<file path="config.mk">
export PLATFORM = asap7
export DESIGN_NAME = demux_stream
export DESIGN_NICKNAME = d
export VERILOG_FILES = /design/src/rtl/demux_stream.sv
export SDC_FILE = /design/constraint.sdc
export NUM_CORES = 1
export LEC_CHECK = 0
export BUFFER_PORTS_ARGS = -buffer_cell BUFx2_ASAP7_75t_R
export CAP_MARGIN = 40
export CORE_MARGIN = 2
export CORE_UTILIZATION = 45
export CORNER = WC
export DETAILED_ROUTE_END_ITERATION = 6
export PLACE_DENSITY_LB_ADDON = 0.3
export REMOVE_ABC_BUFFERS = 1
export SKIP_CTS_REPAIR_TIMING = 1
export SLEW_MARGIN = 10
export SYNTH_ARGS = -nofsm -noshare
export SYNTH_HDL_FRONTEND = slang
export SYNTH_SLANG_ARGS = --single-unit
</file>
<file path="constraint.sdc">
# times in ps, capacitances in fF
create_clock -name clk -period 400 [get_ports clk]
set_input_delay 60 -clock clk [delete_from_list [all_inputs] [get_ports clk]]
set_output_delay 60 -clock clk [all_outputs]
set_load 2 [all_outputs]
</file>
<file path="src/rtl/demux_stream.sv">
// demux_stream: steers an input stream to one of four single-register output channels,
// each with a wrapping count of words delivered downstream.
module demux_stream #(
  parameter int W  = 8,
  parameter int CW = 8
) (
  input  logic          clk,
  input  logic          rst_n,
  input  logic [W-1:0]  i,
  input  logic          i_valid,
  output logic          i_ready,
  input  logic [1:0]    s,
  output logic [W-1:0]  f0,
  output logic [W-1:0]  f1,
  output logic [W-1:0]  f2,
  output logic [W-1:0]  f3,
  output logic          f0_valid,
  output logic          f1_valid,
  output logic          f2_valid,
  output logic          f3_valid,
  input  logic          f0_ready,
  input  logic          f1_ready,
  input  logic          f2_ready,
  input  logic          f3_ready,
  output logic [CW-1:0] cnt0,
  output logic [CW-1:0] cnt1,
  output logic [CW-1:0] cnt2,
  output logic [CW-1:0] cnt3
);
  logic [W-1:0]  d [4];
  logic [CW-1:0] c [4];
  logic [3:0]    v, r, we, ot;
  assign r  = {f3_ready, f2_ready, f1_ready, f0_ready};
  assign ot = v & r;
  // a full register may still accept when it is draining in the same cycle
  assign i_ready = rst_n & (~v[s] | r[s]);
  assign we = (i_valid && i_ready) ? 4'b0001 << s : 4'b0000;
  always_ff @(posedge clk or negedge rst_n) begin
    if (!rst_n) begin
      v <= '0;
      for (int k = 0; k < 4; k++) begin
        d[k] <= '0;
        c[k] <= '0;
      end
    end else begin
      v <= we | (v & ~r);
      for (int k = 0; k < 4; k++) begin
        if (we[k]) d[k] <= i;
        if (ot[k]) c[k] <= c[k] + CW'(1);
      end
    end
  end
  assign f0 = d[0];
  assign f1 = d[1];
  assign f2 = d[2];
  assign f3 = d[3];
  assign {f3_valid, f2_valid, f1_valid, f0_valid} = v;
  assign cnt0 = c[0];
  assign cnt1 = c[1];
  assign cnt2 = c[2];
  assign cnt3 = c[3];
endmodule
</file>
==> impl_metrics.env, run 1 <==
export IMPL_layout_commonest_cell="BUFx2"
export IMPL_ys_seq_elements=68
export IMPL_stdcell_area_sq_um=59.2
export IMPL_finalCritPeriodShare_pct=112
export IMPL_num_rows=36
export IMPL_synth_cell_types=22
export IMPL_first_iter_violations=68
export IMPL_instances_no_fill=552
export IMPL_areaGrowthSynthToFinish_pct=31.4
export IMPL_period_needed_ps=447
export IMPL_num_vias=3108
export IMPL_numCtsBuffers=9
export IMPL_dieArea_sq_um=196
export IMPL_worst_pin_slew_ps=216
export IMPL_r2r_slack_ps=6
export IMPL_wl_m2_microns=328
export IMPL_clockBufferDepth=2
export IMPL_port_buffers=85
export IMPL_synth_area_sq_um=45.0
export IMPL_diodes=0
export IMPL_cts_sinks=68
export IMPL_die_h_microns=14.0
export IMPL_drc=0
export IMPL_grt_pass1_wl_mm=1.46
export IMPL_place_congestion=0.557
export IMPL_slew_violations=0
export IMPL_root_buffer="BUFx2"
export IMPL_nNetsFinal=493
export IMPL_violations="negative setup slack"
export IMPL_startpoint="v[2]"
export IMPL_initial_core_util_pct=46.6
export IMPL_wl_m4_microns=107
export IMPL_rr_startpoint="v[0]"
export IMPL_grt_pass1_vias=2921
export IMPL_ys_seq_area_share_pct=57.3
export IMPL_max_freq_mhz=2240
export IMPL_core_area_sq_um=96.6
export IMPL_grt_max_degree=68
export IMPL_drv_cap=0
export IMPL_layout_common_cells="BUFx2 (112), INVx1 (72), DFFASRHQNx1 (68), TIEHIx1 (68), AO21x1 (40)"
export IMPL_p_per_area_nw_per_um2=8380
export IMPL_dp_cells=520
export IMPL_ys_warnings_count=1
export IMPL_clkTransAtPathRegs_ps=46
export IMPL_synth_avg_cell_area_sq_um=0.151
export IMPL_cts_tree="built"
export IMPL_fp_dieW_microns=14.0
export IMPL_dr_wl_m3_microns=439
export IMPL_fill_cells=536
export IMPL_rsz0062_at_grt="true"
export IMPL_min_path_type="in2reg"
export IMPL_hold_violations=0
export IMPL_dpl_worst_slack_ps=40.9
export IMPL_synth_top_area_cell="DFFASRHQNx1"
export IMPL_crit_required_ps=340
export IMPL_ant_nets=0
export IMPL_layout_setup_ws_ps=-46.6
export IMPL_routed_wl_microns=932
export IMPL_worstSetupEndpoint="i_ready"
export IMPL_power_leakage_nw=512
export IMPL_relSlewSlack_pct=32.6
export IMPL_critical_path_class="reg2out"
export IMPL_clk_latency_ps=93
export IMPL_io_pins=86
export IMPL_crit_path_start_kind="register"
export IMPL_cp_cell_sequence="OR3x1, OA211x2, OA21x2, BUFx6f"
export IMPL_worst_endpoint_arrival_ps=387
export IMPL_critPathSlowestCell="DFFASRHQNx1"
export IMPL_grt_ovfl_total=0
export IMPL_grtUsageTotal_pct=5.75
export IMPL_synth_top_area_share_pct=57.3
export IMPL_status="finished, violations left"
export IMPL_vias_per_cell=5.63
export IMPL_worst_path_max_fanout=4
export IMPL_timing_hold_ws_ps=11.3
export IMPL_r2r_end="cnt0[7]"
export IMPL_setup_viol=1
export IMPL_first_pass_iters=4
export IMPL_htreeDepth=3
export IMPL_peakVddDrop_v=0.00258
export IMPL_dpl_cell_area_sq_um=56.3
export IMPL_slowest_delay_ps=116
export IMPL_reg2reg_depth=4
export IMPL_power_mw=0.496
export IMPL_wl_per_cell_microns=1.69
export IMPL_synth_area_leaders="DFFASRHQNx1 (57%), AO21x1 (7.8%), INVx1 (7.0%), NOR2x1 (6.4%), XNOR2x2 (6.1%)"
export IMPL_detailed_place_hpwl_microns=714
export IMPL_drive_gt1_share_pct=34.0
export IMPL_worst_clock_skew_ps=9.06
export IMPL_cp_end_kind="output pin"
export IMPL_synth_cells=298
==> cells in the mapped netlist (all sizes together) <==
master     instances
AND2               9
AND3               3
AND4               2
AO21              40
BUF                8
DFFASRHQN         68
INV               74
NOR2              33
OA21               1
OA211              2
OAI21              4
OR2                7
OR3               12
OR4                3
OR5                7
TIEHI              1
XNOR2             24
==> metal layers <==
layer  vias up  track usage, %  share of wire [%]
M1        1187               -                  -
M2        1653            12.1                 35
M3         201            10.8                 47
M4          67            2.88                 11
M5           0            2.64                6.0
M6           0               0                  0
M7           -               0                  0
==> logic make-up (layout without fill, tap and decap cells) <==
kind of cell | after synthesis | count (layout) | share of synthesized area [%]
AO/OA/AOI/OAI | 47 | 47 | 9.55
XOR/XNOR | 24 | 24 | 8.78
buffers and inverters | 82 | 197 | 8.81
flip-flops | 68 | 68 | 57.3
other | 1 | 68 | 0.0972
AND/OR/NAND/NOR | 76 | 76 | 15.5
==> state kept, by name, summed over array words and instances (netlist names) <==
name,flops
f2,8
f0,8
v,4
cnt2,8
cnt0,8
cnt1,8
cnt3,8
f1,8
f3,8
==> worst min-delay path by stage <==
stage                   from  endpoint  slack, ps  cells after the start
floorplan              rst_n   cnt0[0]         32                      0
finish              f0_ready      v[0]         11                      3
global placement       rst_n      v[3]         55                      1
detailed placement     rst_n      v[3]         56                      1
global route        f0_ready      v[0]          5                      3
CTS                    rst_n      v[3]        -50                      1
==> through the flow <==
| step | util, % | setup TNS [ps] |
|---|---|---|
| after floorplan | - | 0 |
| after global placement | 58.3 | 0 |
| after detailed placement | 58.3 | 0 |
| after CTS | 59.9 | -57.4 |
| after global routing | 61.2 | -64.1 |
| final | 61.2 | -46.6 |
==> cell type report <==
type	count	area (sq um)	share of cell area, %
repair buffers	108	8.24	13.9
clock buffers	15	1.56	2.64
multi-input cells	147	15.2	25.8
inverters	74	3.27	5.52
tie cells	68	2.97	5.03
well taps	72	2.10	3.55
flip-flops and latches	68	25.8	43.6
==> power by group <==
part           leakage (nW)  switching (mW)  internal, mW
clock network          25.5          0.0498        0.0508
logic                   322          0.0836        0.0891
registers               164          0.0312         0.190
total                   512           0.165         0.330
==> worst max-delay path, delay by kind of cell, from the launching register on <==
family                 cells  cell delay (ps)
AO/OA/AOI/OAI              2               95
buffers and inverters      1               28
flip-flops                 1              116
AND/OR/NAND/NOR            1               56
No activity file was read; power rests on OpenSTA's default activity.
==> inputs of run 2 (changes only) <==
- BUFFER_PORTS_ARGS: -buffer_cell BUFx2_ASAP7_75t_R -> not set
- CORE_UTILIZATION: 45 -> 37
- DONT_BUFFER_PORTS: not set -> 1
==> impl_metrics.env, run 2 (synthesis results as in run 1) <==
export IMPL_areaGrowthSynthToFinish_pct=19.9
export IMPL_p_sw_mw=0.157
export IMPL_htreeDepth=3
export IMPL_min_path_type="in2reg"
export IMPL_dpl_worst_slack_ps=42.7
export IMPL_seqPwrFrac_pct=47.9
export IMPL_hold_violations=0
export IMPL_ant_nets=0
export IMPL_worst_path_max_fanout=3
export IMPL_layout_setup_ws_ps=-2.13
export IMPL_root_buffer="BUFx4"
export IMPL_finalSetupTns_ps=-2.13
export IMPL_seqCellArea_sq_um=25.8
export IMPL_routed_wl_microns=932
export IMPL_layout_commonest_cell="INVx1"
export IMPL_fp_dieW_microns=15.0
export IMPL_initial_core_util_pct=38.0
export IMPL_clk_latency_ps=89
export IMPL_drc=0
export IMPL_core_area_sq_um=118
export IMPL_clockBufferDepth=2
export IMPL_critical_path_class="reg2out"
export IMPL_peakVddDrop_v=0.00328
export IMPL_status="finished, violations left"
export IMPL_power_frac_clock_pct=23.1
export IMPL_grt_pass1_wl_mm=1.42
export IMPL_clkTransAtPathRegs_ps=32
export IMPL_cts_sinks=68
export IMPL_slew_violations=0
export IMPL_worst_pin_slew_ps=139
export IMPL_multiInputGateArea_sq_um=15.2
export IMPL_swShare_pct=33.8
export IMPL_drive_gt1_share_pct=22.1
export IMPL_drv_cap=0
export IMPL_p_per_area_nw_per_um2=8600
export IMPL_crit_path_start_kind="register"
export IMPL_die_h_microns=15.0
export IMPL_setup_viol=1
export IMPL_cts_tree="built"
export IMPL_detailed_place_hpwl_microns=673
export IMPL_worst_endpoint_arrival_ps=342
export IMPL_grtUsageTotal_pct=4.90
export IMPL_vias_per_cell=5.82
export IMPL_worst_clock_skew_ps=5.51
export IMPL_violations="negative setup slack"
export IMPL_io_pins=86
export IMPL_grt_ovfl_total=0
export IMPL_internal_power_mw=0.307
export IMPL_diodes=0
export IMPL_rsz0062_at_grt="true"
export IMPL_num_rows=40
export IMPL_relSlewSlack_pct=56.4
export IMPL_cp_cell_sequence="OR3x1, OA211x2, OA21x2"
export IMPL_fill_cells=596
export IMPL_power_leakage_nw=428
export IMPL_combPwrFrac_pct=29.0
export IMPL_num_vias=2833
export IMPL_dr_wl_m3_microns=409
export IMPL_nNetsFinal=420
export IMPL_wl_per_cell_microns=1.91
export IMPL_cp_end_kind="output pin"
export IMPL_wl_m2_microns=355
export IMPL_dieArea_sq_um=226
export IMPL_layout_common_cells="INVx1 (72), DFFASRHQNx1 (68), TIEHIx1 (68), AO21x1 (40), NOR2x1 (33)"
export IMPL_grt_max_degree=72
export IMPL_first_iter_violations=76
export IMPL_first_pass_iters=3
export IMPL_max_freq_mhz=2490
export IMPL_wl_m4_microns=120
export IMPL_fin_util_pct=45.6
export IMPL_finalCritPeriodShare_pct=101
export IMPL_critPathSlowestCell="DFFASRHQNx1"
export IMPL_numCtsBuffers=9
export IMPL_crit_required_ps=340
export IMPL_period_needed_ps=402
export IMPL_slowest_delay_ps=103
export IMPL_place_congestion=0.545
export IMPL_grt_pass1_vias=2547
export IMPL_dr_max_layer_used="M5"
export IMPL_port_buffers=0
==> run 2: changes by cell type in the layout (fill, tap and decap cells not counted), moves of 2 or more <==
cell and delta:
BUFx5 -3, BUFx10 -2, BUFx2 -80, BUFx3 +3, BUFx4 +9, BUFx8 +2
BUFx6f -3
==> run 2: cell type report <==
cell class	instances	share of cell area [%]
tie cells	68	5.51
multi-input cells	147	28.2
clock buffers	14	2.95
flip-flops and latches	68	47.8
repair buffers	35	5.03
inverters	74	6.05
clock inverters	1	0.135
well taps	80	4.32
==> run 2: power groups by stage <==
stage	Combinational (mW)	Clock (mW)	Sequential, mW
after floorplan	0.113	0	0.221
after global placement	0.125	0	0.224
after detailed placement	0.126	0	0.225
after CTS	0.127	0.109	0.222
after global routing	0.144	0.115	0.225
final	0.135	0.107	0.222
==> run 2: path summary, 6_finish.rpt <==
kind,start,to,slack [ps],cells past startpoint
hold reg to reg,cnt2[5],cnt2[6],111,2
hold / removal,i[4],f2[4],7,2
setup / recovery,v[0],i_ready,-2,3
min in group asynchronous,rst_n,cnt2[2],10,2
max in group asynchronous,rst_n,f0[1],342,2
setup reg to reg,v[0],cnt0[7],20,4
==> run 2: worst max-delay path, delay by kind of cell, from the launching register on <==
family / cells / cell delay (ps)
simple gates: 1 / 51
flops: 1 / 103
compound gates: 2 / 99
==> run 2: through the flow <==
step	hold WS [ps]	cells	area [sq um]	power [mW]
after floorplan	31.8	357	47.3	0.334
after global placement	35.6	441	49.9	0.350
after detailed placement	35.3	441	49.9	0.352
after CTS	-66.4	456	51.6	0.458
after global routing	-0.0114	487	54.0	0.484
final	7.35	487	54.0	0.464
==> run 2: per-layer routing <==
layer  vias up  GRT usage (%)
M6           0              0
M3         168           8.46
M2        1566           10.3
M5           0           1.83
M1        1043              -
M7           -              0
M4          56           3.76
==> inputs of run 3 (changes only) <==
- CELL_PAD_IN_SITES_DETAIL_PLACEMENT: not set -> 1
- CELL_PAD_IN_SITES_GLOBAL_PLACEMENT: not set -> 2
==> impl_metrics.env, run 3 (synthesis results as in run 1) <==
export IMPL_detailed_place_hpwl_microns=698
export IMPL_initial_core_util_pct=38.0
export IMPL_peakVddDrop_v=0.00390
export IMPL_cts_sinks=68
export IMPL_htreeDepth=3
export IMPL_rsz0062_at_grt="true"
export IMPL_grt_pass1_wl_mm=1.44
export IMPL_violations="negative setup slack"
export IMPL_dr_max_layer_used="M5"
export IMPL_cp_top_family="flip-flops"
export IMPL_power_leakage_nw=433
export IMPL_max_freq_mhz=2430
export IMPL_areaGrowthSynthToFinish_pct=20.3
export IMPL_p_per_area_nw_per_um2=8810
export IMPL_cts_tree="built"
export IMPL_fill_cells=788
export IMPL_drc=0
export IMPL_drive_gt1_share_pct=22.1
export IMPL_first_pass_iters=3
export IMPL_critPathSlowestCell="DFFASRHQNx1"
export IMPL_status="finished, violations left"
export IMPL_cp_cell_sequence="OR3x1, OA211x2, OA21x2"
export IMPL_slew_violations=0
export IMPL_fp_dieW_microns=15.0
export IMPL_num_vias=2828
export IMPL_layout_commonest_cell="INVx1"
export IMPL_grt_pass1_vias=2616
export IMPL_critical_path_class="reg2out"
export IMPL_period_needed_ps=411
export IMPL_layout_setup_ws_ps=-11.0
export IMPL_worst_path_max_fanout=3
export IMPL_port_buffers=0
export IMPL_vias_per_cell=5.81
export IMPL_numCtsBuffers=9
export IMPL_grtUsageTotal_pct=5.06
export IMPL_clk_latency_ps=89
export IMPL_layout_common_cells="INVx1 (72), DFFASRHQNx1 (68), TIEHIx1 (68), AO21x1 (40), NOR2x1 (33)"
export IMPL_worst_clock_skew_ps=5.73
export IMPL_wl_m2_microns=361
export IMPL_min_path_type="in2reg"
export IMPL_worst_pin_slew_ps=157
export IMPL_die_h_microns=15.0
export IMPL_nNetsFinal=419
export IMPL_grt_ovfl_total=0
export IMPL_crit_path_start_kind="register"
export IMPL_root_buffer="BUFx4"
export IMPL_place_congestion=0.553
export IMPL_crit_required_ps=340
export IMPL_grt_max_degree=72
export IMPL_timing_hold_ws_ps=4.86
export IMPL_setup_viol=1
export IMPL_clkTransAtPathRegs_ps=32
export IMPL_clockBufferDepth=2
export IMPL_crit_buf_inv=0
export IMPL_slowest_delay_ps=106
export IMPL_instances_no_fill=487
export IMPL_wl_m4_microns=104
export IMPL_dp_cells=441
export IMPL_routed_wl_microns=973
export IMPL_first_iter_violations=94
export IMPL_dr_wl_m3_microns=446
export IMPL_diodes=0
export IMPL_core_area_sq_um=118
export IMPL_cp_end_kind="output pin"
export IMPL_io_pins=86
export IMPL_worst_endpoint_arrival_ps=351
export IMPL_relSlewSlack_pct=50.8
export IMPL_num_rows=40
export IMPL_hold_violations=0
export IMPL_finalCritPeriodShare_pct=103
export IMPL_wl_per_cell_microns=2.00
export IMPL_drv_cap=0
export IMPL_ant_nets=0
export IMPL_dieArea_sq_um=226
==> run 3: area by class of cell <==
| type | count | area, sq um | share of cell area, % |
|---|---|---|---|
| Clock buffer | 14 | 1.78 | 3.28 |
| Clock inverter | 2 | 0.146 | 0.269 |
| Inverter | 74 | 3.27 | 6.03 |
| Multi-Input combinational cell | 147 | 15.2 | 28.1 |
| Sequential cell | 68 | 25.8 | 47.6 |
| Tap cell | 80 | 2.33 | 4.31 |
| Tie cell | 68 | 2.97 | 5.49 |
| Timing Repair Buffer | 34 | 2.64 | 4.87 |
==> run 3: path summary, 6_finish.rpt <==
check                       from      end  slack, ps  cells after the start
setup / recovery            v[2]  i_ready        -11                      3
hold / removal              i[0]    f2[0]          5                      2
setup reg to reg            v[2]  cnt2[7]         20                      5
hold reg to reg            f0[5]    f0[5]        113                      2
max in group asynchronous  rst_n  cnt2[2]        331                      2
min in group asynchronous  rst_n    f1[3]          6                      2
==> run 3: routing by layer <==
metal / up-vias / global-route usage [%]
M1: 1036 / -
M2: 1571 / 10.2
M3: 162 / 9.30
M4: 59 / 3.07
M5: 0 / 2.52
M6: 0 / 0
M7: - / 0
==> run 3: stage by stage <==
stage          util (%)  setup WS, ps  area (sq um)  total power [mW]  TNS [ps]
2_1_floorplan         -          45.6          47.3             0.334         0
3_3_place_gp       42.2          46.0          49.9             0.350         0
3_5_place_dp       42.2          40.0          49.9             0.352         0
4_1_cts            43.8         -27.2          51.9             0.472     -27.2
5_1_grt            45.7         -25.5          54.2             0.497     -25.5
6_report           45.7         -11.0          54.2             0.477     -11.0
==> run 3: power by group <==
part / switching, mW / total (mW) / leakage (nW) / internal [mW]
logic: 0.0747 / 0.135 / 235 / 0.0596
registers: 0.0314 / 0.223 / 164 / 0.191
clock network: 0.0535 / 0.120 / 33.9 / 0.0661
